[config.mk]
export PLATFORM = ihp-sg13g2
export DESIGN_NAME = flo_dispatch
export DESIGN_NICKNAME = d
export VERILOG_FILES = /design/src/rtl/flo_pkg.sv /design/src/rtl/flo_credit_ctr.sv /design/src/rtl/flo_dispatch.sv
export SDC_FILE = /design/constraint.sdc
export NUM_CORES = 1
export LEC_CHECK = 0
export ABC_AREA = 1
export BUFFER_PORTS_ARGS = -buffer_cell sg13g2_buf_2
export CORE_MARGIN = 20
export CORE_UTILIZATION = 50
export CTS_BUF_LIST = sg13g2_buf_16
export DETAILED_ROUTE_END_ITERATION = 16
export PLACE_DENSITY_LB_ADDON = 0.25
export SYNTH_ARGS = -nofsm -noshare
export SYNTH_HDL_FRONTEND = slang
export SYNTH_HIERARCHICAL = 1
export SYNTH_SLANG_ARGS = --single-unit
[constraint.sdc]
create_clock -name clk -period 2.1 [get_ports clk]
set_input_delay 0.315 -clock clk [delete_from_list [all_inputs] [get_ports clk]]
set_output_delay 0.315 -clock clk [all_outputs]
set_load 0.05 [all_outputs]
[src/rtl/flo_pkg.sv]
// Shared types and widths for the flobuffer command dispatcher.
package flo_pkg;

    localparam int FLO_DATA_W  = 16;
    localparam int FLO_DELAY_W = 7;

    // Command payload. The channel index is kept beside it because its
    // width follows the dispatcher's N_CH parameter.
    typedef struct packed {
        logic [FLO_DELAY_W-1:0] delay;
        logic [FLO_DATA_W-1:0]  data;
        logic                   direct;
    } flo_cmd_t;

    // Occupancy of the single hold register.
    typedef enum logic {
        ST_EMPTY = 1'b0,
        ST_HELD  = 1'b1
    } hold_state_e;

endpackage

[src/rtl/flo_credit_ctr.sv]
// Per-channel credit counter: one credit per free slot in the downstream
// buffer, with a sticky flag for pops that arrive while already full.
module flo_credit_ctr #(
    parameter int FIFO_SIZE = 2
) (
    input  logic clk,
    input  logic rst_n,
    input  logic dec_i,     // timed command issued to this channel
    input  logic inc_i,     // buffer consumed one entry
    input  logic clear_i,   // clear sticky error
    output logic avail_o,   // at least one credit left
    output logic err_o      // sticky: pop seen with credits already full
);

    localparam int CW = $clog2(FIFO_SIZE + 1);
    localparam logic [CW-1:0] FULL = CW'(FIFO_SIZE);
    localparam logic [CW-1:0] ONE  = CW'(1);

    logic [CW-1:0] cnt_q, cnt_d;
    logic          err_q, err_d;
    logic          sat_pop;

    // Next credit value; issue and pop together cancel out.
    always_comb begin
        // NOTE: every signal assigned here gets a default first so no latch is inferred.
        cnt_d   = cnt_q;
        sat_pop = 1'b0;
        case ({dec_i, inc_i})
            2'b10:   cnt_d = cnt_q - ONE;
            2'b01: begin
                if (cnt_q == FULL) sat_pop = 1'b1;
                else               cnt_d   = cnt_q + ONE;
            end
            default: cnt_d = cnt_q;
        endcase
        // A new error in the same cycle as a clear wins.
        err_d = (err_q && !clear_i) || sat_pop;
    end

    // Credit and error state; full credit out of reset.
    always_ff @(posedge clk or negedge rst_n) begin
        // NOTE: sequential state uses <= so every flop samples pre-edge values.
        if (!rst_n) begin
            cnt_q <= FULL;
            err_q <= 1'b0;
        end else begin
            cnt_q <= cnt_d;
            err_q <= err_d;
        end
    end

    assign avail_o = (cnt_q != '0);
    assign err_o   = err_q;

endmodule

[src/rtl/flo_dispatch.sv]
// Command dispatcher: one hold register in front of a bank of flobuffers,
// issuing each command to its channel only when that channel has credit.
module flo_dispatch
    import flo_pkg::*;
#(
    parameter int N_CH      = 8,
    parameter int FIFO_SIZE = 2,
    localparam int CH_W     = $clog2(N_CH)
) (
    input  logic                   clk,
    input  logic                   rst_n,
    input  logic                   enable_i,
    input  logic                   clear_i,
    input  logic                   cmd_valid_i,
    output logic                   cmd_ready_o,
    input  logic [CH_W-1:0]        cmd_ch_i,
    input  logic [FLO_DELAY_W-1:0] cmd_delay_i,
    input  logic [FLO_DATA_W-1:0]  cmd_data_i,
    input  logic                   cmd_direct_i,
    output logic [FLO_DATA_W-1:0]  buf_data_o,
    output logic [FLO_DELAY_W-1:0] buf_delay_o,
    output logic [N_CH-1:0]        buf_valid_o,
    output logic [N_CH-1:0]        buf_direct_o,
    input  logic [N_CH-1:0]        pop_i,
    input  logic [N_CH-1:0]        buf_err_i,
    output logic [N_CH-1:0]        err_o,
    output logic [N_CH-1:0]        credit_err_o,
    output logic                   stall_o
);

    hold_state_e            state_q;
    logic [CH_W-1:0]        hold_ch_q;
    flo_cmd_t               hold_q;

    logic [FLO_DATA_W-1:0]  buf_data_q;
    logic [FLO_DELAY_W-1:0] buf_delay_q;
    logic [N_CH-1:0]        buf_valid_q, buf_direct_q, err_q;

    logic [N_CH-1:0]        avail, dec, ch_onehot;
    logic                   hold_valid, issue, accept;

    assign hold_valid = (state_q == ST_HELD);
    assign ch_onehot  = N_CH'(1) << hold_ch_q;

    // Direct commands bypass credits; timed ones need a free slot.
    assign issue = hold_valid && enable_i && (hold_q.direct || avail[hold_ch_q]);

    // Gated by rst_n so the handshake stays closed while reset is asserted.
    assign cmd_ready_o = rst_n && enable_i && (!hold_valid || issue);
    assign accept      = cmd_valid_i && cmd_ready_o;
    assign stall_o     = hold_valid && !issue;

    assign dec = (issue && !hold_q.direct) ? ch_onehot : '0;

    // One credit counter per channel.
    for (genvar g = 0; g < N_CH; g++) begin : g_credit
        flo_credit_ctr #(.FIFO_SIZE(FIFO_SIZE)) u_ctr (
            .clk     (clk),
            .rst_n   (rst_n),
            .dec_i   (dec[g]),
            .inc_i   (pop_i[g]),
            .clear_i (clear_i),
            .avail_o (avail[g]),
            .err_o   (credit_err_o[g])
        );
    end

    // Hold-register FSM: load on accept, drain on issue without a refill.
    always_ff @(posedge clk or negedge rst_n) begin
        if (!rst_n) begin
            state_q   <= ST_EMPTY;
            hold_ch_q <= '0;
            hold_q    <= '0;
        end else begin
            case (state_q)
                ST_EMPTY: if (accept)            state_q <= ST_HELD;
                ST_HELD:  if (issue && !accept)  state_q <= ST_EMPTY;
                default:                         state_q <= ST_EMPTY;
            endcase
            if (accept) begin
                hold_ch_q     <= cmd_ch_i;
                hold_q.delay  <= cmd_delay_i;
                hold_q.data   <= cmd_data_i;
                hold_q.direct <= cmd_direct_i;
            end
        end
    end

    // Output steering: one-cycle strobe, buses keep the last issued fields.
    always_ff @(posedge clk or negedge rst_n) begin
        if (!rst_n) begin
            buf_data_q   <= '0;
            buf_delay_q  <= '0;
            buf_valid_q  <= '0;
            buf_direct_q <= '0;
        end else begin
            buf_valid_q  <= (issue && !hold_q.direct) ? ch_onehot : '0;
            buf_direct_q <= (issue &&  hold_q.direct) ? ch_onehot : '0;
            if (issue) begin
                buf_data_q  <= hold_q.data;
                buf_delay_q <= hold_q.delay;
            end
        end
    end

    // Sticky buffer-overflow flags; a same-cycle set beats clear.
    always_ff @(posedge clk or negedge rst_n) begin
        if (!rst_n) err_q <= '0;
        else        err_q <= (err_q & ~{N_CH{clear_i}}) | buf_err_i;
    end

    assign buf_data_o   = buf_data_q;
    assign buf_delay_o  = buf_delay_q;
    assign buf_valid_o  = buf_valid_q;
    assign buf_direct_o = buf_direct_q;
    assign err_o        = err_q;

endmodule

# Yosys cells after proc, flatten, opt, wreduce, memory -nomap -nowiden
# Index checks and enable logic that the tools add are counted.
classes:
  add_sub_neg: 16
  n_mul: 0
  div: 0
  magnitude_cmp: 1
  n_eq_ne: 32
  n_shift: 1
  n_mux: 39
  n_bitwise: 4
  reduce_logical: 56
op_table:
  columns: ["op", "n"]
  rows:
  - ["== test 2 bit (second input constant)", 16]
  - ["case mux 2 bit (2 select lines)", 8]
  - ["nonzero test 2 bit", 16]
  - ["two-way mux 1 bit", 19]
  - ["logical AND 1 bit", 17]
  - ["adder 2 x 1 -> 2 bit (second input constant)", 8]
  - ["== test 2 x 1 -> 1 bit (second input constant)", 8]
  - ["two-way mux 2 bit", 8]
  - ["two-way mux 8 bit", 2]
  - ["!= test 2 bit (second input constant)", 8]
  - ["AND reduction 2 bit", 8]
  - ["subtractor 2 x 1 -> 2 bit (second input constant)", 8]
  - ["logical OR 1 bit", 10]
  - ["AND 8 bit", 1]
  - ["inverter 8 bit", 1]
  - ["OR 8 bit", 1]
  - ["left shift 1 x 3 -> 8 bit (first input constant)", 1]
  - ["logical NOT 1 bit", 5]
  - ["less-than comparator 3 x 4 -> 1 bit (second input constant)", 1]
  - ["binary-select mux 1 bit (select 3 bit)", 1]
  - ["case mux 1 bit (2 select lines)", 1]
  - ["inverter 1 bit", 1]
word_totals:
  reg_bits: 99
  latchBits: 0
  ram_bits: 0
  romBits: 0
  memories: 0

# Longest topological paths before layout
# Gate-level depths: netlist of the first run.
depth:
  depth_word: 12
  depth_mapped: 16

# By module
# Netlist of the first run, hierarchy kept.
modules_own_cells:
  columns: ["mod", "instances", "cells_each", "area_per_inst_um2", "seq_area_each_um2"]
  rows:
  - ["flo_dispatch", 1, 252, 5515.8, 3674.2]
  - ["flo_credit_ctr", 8, 23, 323.0, 147.0]

# Worst setup path after synthesis of the first run
# OpenSTA, ideal clock, no wires.
synth_timing:
  path_type: "register to output"
  start: "register hold_ch_q[0]"
  end: "output cmd_ready_o"
  t_arrival_ns: 1.444
  required_ns: 1.785
  path_slack_ns: 0.341
  stages_incl_launch_ff: 10
  path_cell_list: "dfrbpq_1 -> buf_8 -> nand3_1 -> nor2b_1 -> nand2_1 -> nand3_1 -> nand3_1 -> buf_1 -> inv_1 -> nor2_1"
synth_via:
  elab_chain_cells: 6
synth_rtl:
  columns: ["item", "line_no", "text"]
  rows:
  - ["start: declaration", "flo_dispatch.sv:32", "logic [CH_W-1:0] hold_ch_q;"]
  - ["start signal: assignment", "flo_dispatch.sv:81", "hold_ch_q <= cmd_ch_i;"]
  - ["binary-select mux 1 bit (select 3 bit)", "flo_dispatch.sv:46", "assign issue = hold_valid && enable_i && (hold_q.direct || avail[hold_ch_q]);"]
  - ["two-way mux 1 bit (not written as such)", "flo_dispatch.sv:46", null]
  - ["logical OR 1 bit", "flo_dispatch.sv:46", null]
  - ["logical AND 1 bit", "flo_dispatch.sv:46", null]
  - ["logical OR 1 bit", "flo_dispatch.sv:49", "assign cmd_ready_o = rst_n && enable_i && (!hold_valid || issue);"]
  - ["logical AND 1 bit", "flo_dispatch.sv:49", null]
  - ["end: declaration", "flo_dispatch.sv:15", "output logic cmd_ready_o,"]
# No other way between the ends. The select of a mux whose other input is x is not followed.

# Worst setup path after layout of the first run
layout_timing:
  start: "register hold_ch_q[0]"
  end: "register g_credit[3].u_ctr.cnt_q[1]"
layout_via:
  elab_chain_cells: 9
layout_rtl:
  columns: ["item", "line_no", "text"]
  rows:
  - ["binary-select mux 1 bit (select 3 bit)", "flo_dispatch.sv:46", null]
  - ["two-way mux 1 bit (not written as such)", "flo_dispatch.sv:46", null]
  - ["logical OR 1 bit", "flo_dispatch.sv:46", null]
  - ["logical AND 1 bit", "flo_dispatch.sv:46", null]
  - ["logical AND 1 bit", "flo_dispatch.sv:53", "assign dec = (issue && !hold_q.direct) ? ch_onehot : '0;"]
  - ["two-way mux 8 bit *", "flo_dispatch.sv:53", null]
  - ["named net dec[3]", "flo_dispatch.sv:39", "logic [N_CH-1:0] avail, dec, ch_onehot;"]
  - ["== test 2 x 1 -> 1 bit / == test 2 bit (equally long branches)", "flo_credit_ctr.sv:28", "case ({dec_i, inc_i})"]
  - ["!= test 2 bit (no source line) / nonzero test 2 bit (equally long branches)", null, null]
  - ["AND reduction 2 bit (no source line)", null, null]
  - ["end signal: assignment", "flo_credit_ctr.sv:47", "cnt_q <= cnt_d;"]
  - ["end: declaration", "flo_credit_ctr.sv:19", "logic [CW-1:0] cnt_q, cnt_d;"]
# Mark *: on every way through the listed nets, which the timed path passes. The rest lies on a longest branch. The select of a mux whose other input is x is not followed.
# A chain may end at the register's enable or synchronous reset.

==> flow_summary_export.csv, run 1 <==
group,metric,value,unit
status,outcome,"complete, but fails checks",
status,violations,"max-fanout violations",
clock_network,clock-sinks,99,
detailed_routing,ant_nets,0,
timing,maxSlewHeadroom,80.33,%
final_layout,layout-drive-gt1-share,34.05,%
grt,overflow,0,
floorplan,start_util,52.84,%
yosys,synth_top_area_cell,"dfrbpq_1",
critical_path,arrival,1990,ps
detailed_routing,drcViolationCount,0,
clock_network,numCtsBuffers,17,
detailed_routing,wl_per_cell,24.68,µm
yosys,synth_cell_types,21,
critical_path,setup.worst_path.class,"register to register",
timing,fin_ws,208.6,ps
grt,grt_busiest_layer,"Metal2",
timing,fmax,528.7,MHz
yosys,syn_inst,436,
critical_path,worstPathRequired,2200,ps
yosys,synthFlopType,"dfrbpq_1",
clock_network,postCtsHoldBufs,0,
timing,slew_viol_final,0,
grt,grt_use_metal4,0,%
critical_path,start_kind,"register",
floorplan,dieWidth,167.3,µm
timing,worstMarginPinSlew,493.1,ps
clock_network,cts-root-buf,"buf_16",
floorplan,dieArea,0.02798,mm²
final_layout,seqCellArea,0.004850,mm²
place,port_buffers,104,
pwr,p_per_area,757.4,mW/mm²
run,cap_violations,0,
final_layout,syn_to_final_growth,23.90,%
yosys,synth_top_cell_area_share,59.88,%
critical_path,critPathMaxStageDelay,420,ps
detailed_routing,vias,3376,
timing,drv_fanout,1,
critical_path,crit_fanout,8,
worst_hold_path,hold_class,"primary input to register",
critical_path,crit_chain,"buf_1 -> nand3_1 -> nor2b_1 -> nand2_1 -> nand3_1 -> nand2_2 -> nand2b_2 -> nor4_1 -> nand2_2 -> nand2_2 -> nand3_1 -> nand2_1",
timing,hold_viol_final,0,
final_layout,layout.nets,639,
timing,rsz0062_at_grt,"no",
yosys,yosys-top-cells-area,"dfrbpq_1, nand2_1, nand2_2",
critical_path,slowest_stage,"nor4_1",
yosys,synth_area,0.008099,mm²
grt,grt_use_metal2,18.60,%
detailed_routing,vias_per_cell,5.608,
place,preCtsSetupSlack,268.4,ps
detailed_routing,drtIter0Drc,154,
floorplan,io-pin-count,105,
yosys,synth_seq_cells,99,
final_layout,antennaDiodeCount,0,
final_layout,multiInputGateArea,0.002662,mm²
clock_network,cts_tree,"done",
final_layout,fill_cells,759,
final_layout,fin_util,65.47,%
timing,finClkSkew,14.37,ps
yosys,ys_warn_count,11,
clock_network,cts_resized,0,
timing,period_share,90.07,%
place,place.gp.congestion,0.5466,
clock_network,postCtsSetupBuffers,0,
floorplan,fp.dieH,167.3,µm
grt,grt_pass1_wl,23.59,mm
grt,grt_pass1_vias,3577,
grt,grt_util_all_layers,7.371,%
floorplan,taps,0,
clock_network,htree_levels,4,
critical_path,cp-end-kind,"register",
timing,fin_setup_tns,0,ps
grt,use_metal3,11.68,%
clock_network,clk_pin_slew_worst_paths,30,ps
timing,fin_crit,1891,ps
pwr,peakVddDrop,12.18,mV
pwr,p_leak,399.1,nW
floorplan,core-area,0.01533,mm²
yosys,syn_avg_cell_area,18.58,µm²
clock_network,cts_max_path_buffers,2,
grt,antenna_found_initial,0,
place,dp_hpwl,12.04,mm
yosys,yosysSeqAreaShare,59.88,%
clock_network,clk_latency,220,ps
detailed_routing,wl,14.86,mm
floorplan,floorplan.rows,32,
grt,grt_max_degree,17,
yosys,synth_nets,484,
detailed_routing,drt-pass1-iter-count,4,
timing,setup_violations,0,
-- where the power goes --
part,switching (W),internal (W),total (W)
logic,0.00130,0.000732,0.00203
clock network,0.000555,0.00119,0.00174
registers,0.000289,0.00354,0.00383
total,0.00214,0.00546,0.00760
-- cell usage in the layout, fill, tap and decap left out, types with 16 or more instances in the layout --
master / n
dfrbpq_1: 99
inv_2: 26
nand4_1: 27
nand3_1: 25
nand2_1: 79
buf_2: 104
nand2_2: 49
inv_1: 34
buf_16: 17
nor4_1: 16
a21oi_1: 17
buf_1: 48
mux2_1: 23
-- critical path: cells and delay by family (launching register included) --
family | cells | cell delay (ps)
and+or+nand+nor | 11 | 1320
DFF | 1 | 260
buffers and inverters | 1 | 210
-- logic make-up (layout without fill, tap and decap cells) --
family,after synthesis,in the layout,synth area share (%)
AOI/OAI and AO/OA,33,33,4.055
buffers and inverters,71,237,7.258
muxes,23,23,5.152
and+or+nand+nor,210,210,23.66
DFF,99,99,59.88
-- routing by layer --
layer,wire (µm),vias up
Metal1,-,1845
Metal5,0,-
Metal2,8057,1496
Metal4,149,0
Metal3,6652,35
-- through the flow --
stage / hold slack (ps) / total power (W) / cells / area, µm²
floorplan: 265.4 / 0.005327 / 436 / 8099
global placement: 276.2 / 0.005822 / 572 / 9194
detailed placement: 279.9 / 0.005896 / 572 / 9194
CTS: 235.9 / 0.007653 / 602 / 10040
global route: 219.5 / 0.007950 / 602 / 10040
finish: 256.1 / 0.007601 / 602 / 10040
-- area by class of cell --
cell class	instances	share of cell area [%]
Clock buffer	17	7.684
Multi-Input combinational cell	266	26.52
Sequential cell	99	48.33
Inverter	55	3.887
Timing Repair Buffer	152	12.87
Clock inverter	13	0.7051
-- worst paths after layout --
path / from / end / slack, ps / cells after the start
min in group asynchronous: rst_n / hold_q[9] / 340 / 1
worst max register to register: hold_ch_q[0] / g_credit[3].u_ctr/cnt_q[1] / 210 / 12
max in group asynchronous: rst_n / buf_data_o[0] / 760 / 5
worst min register to register: hold_q[3] / hold_q[3] / 280 / 2
worst max-delay path: hold_ch_q[0] / g_credit[3].u_ctr/cnt_q[1] / 210 / 12
worst min-delay path: buf_err_i[4] / err_o[4] / 260 / 2
-- cells in the mapped netlist (3+ instances only) --
cell type and instances:
buf_1 7, buf_4 4, buf_8 3, nand2_2 49, o21ai_1 8, mux2_1 23, nand4_1 27, dfrbpq_1 99
inv_2 26, a21o_1 8, nor4_1 16, inv_1 21, nand2_1 79, nor2_1 10, nand3_1 25, inv_4 8
a21oi_1 17
-- registers in the layout (all words and copies together) (netlist names) --
signal                cells
buf_data_o               16
buf_delay_o               7
buf_valid_o               8
err_o                     8
g_credit.u_ctr/cnt_q     16
hold_ch_q                 3
g_credit.u_ctr/err_o      8
hold_q                   24
buf_direct_o              8
hold_valid                1
No activity file was read; power rests on OpenSTA's default activity.
==> inputs of run 2 (changes only) <==
--- a/config.mk
+++ b/config.mk
@@ -11,7 +11,7 @@
 export CORE_UTILIZATION = 50
 export CTS_BUF_LIST = sg13g2_buf_16
 export DETAILED_ROUTE_END_ITERATION = 16
-export PLACE_DENSITY_LB_ADDON = 0.25
+export PLACE_DENSITY = 0.76
 export SYNTH_ARGS = -nofsm -noshare
 export SYNTH_HDL_FRONTEND = slang
 export SYNTH_HIERARCHICAL = 1
==> flow_summary_export.csv, run 2 (same netlist as run 1, synthesis figures left out) <==
group,metric,value,unit
timing,worstMarginPinSlew,488.2,ps
clock_network,cts_tree,"done",
final_layout,syn_to_final_growth,23.41,%
critical_path,arrival,2000,ps
floorplan,fp.dieH,167.3,µm
pwr,p_per_area,759.8,mW/mm²
detailed_routing,drcViolationCount,0,
timing,hold_viol_final,0,
timing,slew_viol_final,0,
place,port_buffers,104,
grt,grt_max_degree,17,
final_layout,antennaDiodeCount,0,
timing,fmax,521.7,MHz
critical_path,crit_fanout,8,
final_layout,layout.nets,633,
critical_path,setup.worst_path.class,"register to register",
clock_network,htree_levels,4,
status,outcome,"complete, but fails checks",
critical_path,worstPathRequired,2190,ps
detailed_routing,wl_per_cell,25.01,µm
critical_path,cp-end-kind,"register",
pwr,peakVddDrop,16.00,mV
detailed_routing,ant_nets,0,
detailed_routing,vias,3422,
floorplan,dieArea,0.02798,mm²
clock_network,cts_resized,0,
grt,grt_pass1_vias,3564,
detailed_routing,wl,14.91,mm
timing,fin_setup_tns,0,ps
run,cap_violations,0,
timing,period_share,91.29,%
status,violations,"max-fanout violations",
final_layout,final_common_cell,"buf_2",
grt,grt_util_all_layers,7.217,%
clock_network,clock-sinks,99,
final_layout,fin_util,65.21,%
timing,finClkSkew,25.73,ps
final_layout,layout-drive-gt1-share,34.73,%
floorplan,taps,0,
floorplan,io-pin-count,105,
timing,setup_violations,0,
detailed_routing,vias_per_cell,5.742,
pwr,design_power_total,0.007594,W
clock_network,clk_pin_slew_worst_paths,30,ps
detailed_routing,drtIter0Drc,164,
worst_hold_path,hold_class,"primary input to register",
place,place.gp.congestion,0.5463,
floorplan,core-area,0.01533,mm²
critical_path,start_kind,"register",
clock_network,postCtsHoldBufs,0,
clock_network,numCtsBuffers,17,
clock_network,clk_latency,220,ps
clock_network,cts_max_path_buffers,2,
grt,overflow,0,
floorplan,start_util,52.84,%
timing,drv_fanout,1,
final_layout,largest_reg_flops,24,
grt,antenna_found_initial,0,
clock_network,cts-root-buf,"buf_16",
clock_network,postCtsSetupBuffers,0,
timing,rsz0062_at_grt,"no",
grt,grt_pass1_wl,23.31,mm
place,dp_hpwl,11.78,mm
timing,fin_crit,1917,ps
floorplan,floorplan.rows,32,
final_layout,regMostFlops,"hold_q",
timing,maxSlewHeadroom,80.53,%
pwr,p_leak,405.3,nW
final_layout,mostFrequentLayoutCells,"buf_2, dfrbpq_1, nand2_1",
floorplan,dieWidth,167.3,µm
detailed_routing,drt-pass1-iter-count,4,
-- run 2: worst max-delay path: stages, from the launching register on --
cell	delay (ps)
dfrbpq_1	240
buf_2	150
nor2_1	90
nand2_1	70
and2_1	80
nand2_1	40
nand3_1	120
nand2_2	130
nand2b_2	150
nor4_1	420
nand2_2	140
nand2_2	70
nand2_2	50
nand2_2	30
nand2_1	40
-- run 2: layout make-up --
class | instances | area [µm²]
inverters | 55 | 390.1
repair buffers | 146 | 1252
clock buffers | 17 | 771.1
clock inverters | 13 | 70.76
multi-input cells | 266 | 2662
fillers | 741 | 5333
flip-flops and latches | 99 | 4850
-- run 2: path summary, 6_finish.rpt --
kind                                   start                         end  slack, ps  cells past startpoint
worst max-delay path            hold_ch_q[0]  g_credit[5].u_ctr/cnt_q[1]        180                     14
worst min-delay path            buf_err_i[4]                    err_o[4]        250                      2
worst max register to register  hold_ch_q[0]  g_credit[5].u_ctr/cnt_q[1]        180                     14
worst min register to register    hold_q[16]                  hold_q[16]        280                      2
max in group asynchronous              rst_n                  hold_q[20]        870                      5
min in group asynchronous              rst_n               buf_data_o[7]        340                      1
-- run 2: metrics by stage --
stage / std cells / hold slack [ps] / area [µm²] / setup slack [ps]
final: 596 / 253.3 / 9996 / 183.0
after global routing: 596 / 202.4 / 9996 / 12.59
after floorplan: 436 / 265.4 / 8099 / 340.9
after global placement: 566 / 275.3 / 9154 / 280.4
after CTS: 596 / 229.4 / 9996 / 160.1
after detailed placement: 566 / 278.2 / 9154 / 167.9
-- run 2: where the power goes --
| group | switching, W | internal, W | total (W) |
|---|---|---|---|
| clock network | 0.000548 | 0.00119 | 0.00173 |
| logic | 0.00129 | 0.000731 | 0.00203 |
| registers | 0.000292 | 0.00354 | 0.00384 |
-- run 2: per-layer routing --
layer	wire length, µm	global-route usage (%)
Metal5	0	0
Metal4	213	0
Metal3	6875	12.03
Metal2	7818	17.44
==> inputs of run 3 (changes only) <==
--- a/config.mk
+++ b/config.mk
@@ -11,6 +11,7 @@
 export CORE_UTILIZATION = 50
 export CTS_BUF_LIST = sg13g2_buf_16
 export DETAILED_ROUTE_END_ITERATION = 16
+export GPL_TIMING_DRIVEN = 0
 export PLACE_DENSITY = 0.76
 export SYNTH_ARGS = -nofsm -noshare
 export SYNTH_HDL_FRONTEND = slang
==> flow_summary_export.csv, run 3 (same netlist as run 1, synthesis figures left out) <==
group,metric,value,unit
pwr,p_leak,398.6,nW
pwr,power.share.switching,28.45,%
grt,overflow,0,
clock_network,cts-root-buf,"buf_16",
clock_network,clk_latency,210,ps
timing,fin_crit,1961,ps
worst_hold_path,min_delay_worst_endpoint,"err_o[4]",
status,outcome,"complete, but fails checks",
final_layout,fin_util,66.38,%
worst_hold_path,hold_depth,2,
timing,rsz0062_at_grt,"yes",
place,place.gp.congestion,0.5457,
final_layout,syn_to_final_growth,25.63,%
timing,finClkSkew,6.116,ps
detailed_routing,ant_nets,0,
timing,maxSlewHeadroom,81.31,%
clock_network,numCtsBuffers,17,
clock_network,cts_tree,"done",
detailed_routing,wl_per_cell,26.04,µm
detailed_routing,wl,15.81,mm
critical_path,crit_chain,"inv_2 -> buf_1 -> nand3_1 -> and2_1 -> nand2_1 -> nand3_1 -> nand2_2 -> nand2b_2 -> nor4_1 -> nand2_2 -> nand2_2 -> nand3_1 -> nand2_1",
timing,hold_ws,263.6,ps
status,violations,"max-fanout violations",
timing,drv_fanout,1,
detailed_routing,routed-wl-metal3,7.170,mm
final_layout,fill_cells,729,
critical_path,setup.worst_path.class,"register to register",
pwr,peakVddDrop,8.787,mV
critical_path,rr_startpoint,"hold_ch_q[0]",
timing,slew_viol_final,0,
final_layout,layout.nets,644,
pwr,share_comb_of_total_power,28.0,%
critical_path,reg2reg_slack,140,ps
worst_hold_path,hold_class,"primary input to register",
floorplan,core-area,0.01533,mm²
critical_path,start_kind,"register",
critical_path,rr_worst_depth,13,
floorplan,fp.dieH,167.3,µm
final_layout,mostFrequentLayoutCells,"buf_2, dfrbpq_1, nand2_1",
final_layout,final_common_cell,"buf_2",
critical_path,path_buf_inv,2,
grt,grt_pass1_vias,3714,
floorplan,dieWidth,167.3,µm
critical_path,crit_fanout,8,
final_layout,layout-drive-gt1-share,36.41,%
detailed_routing,wl_metal2,8.302,mm
final_layout,antennaDiodeCount,0,
pwr,switching_power,0.002205,W
critical_path,reg2reg_to,"g_credit[1].u_ctr/cnt_q[1]",
timing,fin_setup_tns,0,ps
final_layout,stdcell_area,0.01018,mm²
final_layout,largest_reg_flops,24,
floorplan,dieArea,0.02798,mm²
worst_hold_path,min_from,"buf_err_i[4]",
pwr,design_power_total,0.007750,W
detailed_routing,drcViolationCount,0,
floorplan,io-pin-count,105,
grt,grt_pass1_wl,25.08,mm
timing,fmax,509.9,MHz
critical_path,critPathMaxStageDelay,410,ps
pwr,power_frac_seq,49.4,%
critical_path,slowest_stage,"nor4_1",
clock_network,htree_levels,4,
clock_network,cts_max_path_buffers,2,
critical_path,arrival,2060,ps
grt,antenna_found_initial,0,
place,placed_cell_area,0.009310,mm²
detailed_routing,drt-pass1-iter-count,4,
clock_network,postCtsHoldBufs,0,
run,cap_violations,0,
detailed_routing,vias,3488,
timing,worstMarginPinSlew,468.7,ps
critical_path,cp-end-kind,"register",
grt,grt_util_all_layers,7.793,%
clock_network,postCtsSetupBuffers,0,
pwr,p_per_area,761.7,mW/mm²
floorplan,taps,0,
pwr,power_frac_clock,22.6,%
clock_network,clk_pin_slew_worst_paths,30,ps
floorplan,floorplan.rows,32,
critical_path,crit_family,"simple AND/OR/NAND/NOR gates",
place,port_buffers,103,
clock_network,clock-sinks,99,
place,dp_hpwl,12.71,mm
timing,period_share,93.39,%
pwr,internal_power,0.005544,W
detailed_routing,vias_per_cell,5.746,
floorplan,start_util,52.84,%
grt,grt_max_degree,17,
detailed_routing,wl_metal4,312,µm
timing,hold_viol_final,0,
timing,setup_violations,0,
detailed_routing,drtIter0Drc,179,
critical_path,worstPathRequired,2200,ps
final_layout,regMostFlops,"hold_q",
==> run 3: cell count changes in the layout (fill, tap and decap cells not counted), sizes merged <==
cell	change
buf	+11
==> run 3: final cells by class <==
class | instances | area [µm²] | share of cell area, %
Timing Repair Buffer | 141 | 1219 | 11.98
Buffer | 16 | 197.8 | 1.944
Multi-Input combinational cell | 266 | 2673 | 26.27
Inverter | 55 | 390.1 | 3.834
Clock inverter | 13 | 70.76 | 0.6954
Sequential cell | 99 | 4854 | 47.70
Clock buffer | 17 | 771.1 | 7.578
==> run 3: routing by layer <==
layer	track usage [%]	part of all wire (%)	up-vias
Metal5	0	0.14	-
Metal4	0	2.0	4
Metal3	12.56	45	61
Metal2	19.39	53	1572
Metal1	-	-	1851
==> run 3: power by group through the flow <==
stage / clock, W / sequential [W] / combinational (W)
2_1_floorplan: 0 / 0.00426 / 0.00107
3_3_place_gp: 0 / 0.00382 / 0.00203
3_5_place_dp: 0 / 0.00384 / 0.00217
4_1_cts: 0.00177 / 0.00383 / 0.00218
5_1_grt: 0.00183 / 0.00388 / 0.00236
6_report: 0.00175 / 0.00383 / 0.00217
==> run 3: worst max-delay path by stage <==
stage / cells after the start / start / to
2_1_floorplan: 9 / hold_ch_q[0] / cmd_ready_o
3_3_place_gp: 6 / rst_n / hold_q[17]
3_5_place_dp: 13 / rst_n / hold_q[7]
4_1_cts: 12 / hold_ch_q[0] / cmd_ready_o
5_1_grt: 13 / hold_ch_q[0] / g_credit[1].u_ctr/cnt_q[1]
6_report: 13 / hold_ch_q[0] / g_credit[1].u_ctr/cnt_q[1]
==> run 3: stage by stage <==
stage | setup slack (ps) | std cells
3_5_place_dp | -53.49 | 577
6_report | 138.8 | 607
3_3_place_gp | -360.3 | 539
2_1_floorplan | 340.9 | 436
4_1_cts | 51.25 | 607
5_1_grt | -44.80 | 607
==> run 3: repair_timing <==
| item | 4_1_cts | 5_1_grt |
|---|---|---|
| resized for setup | 2 | 6 |
| endpoints found under the setup margin | 1 | 19 |
| endpoints found under the hold margin | 0 | 0 |
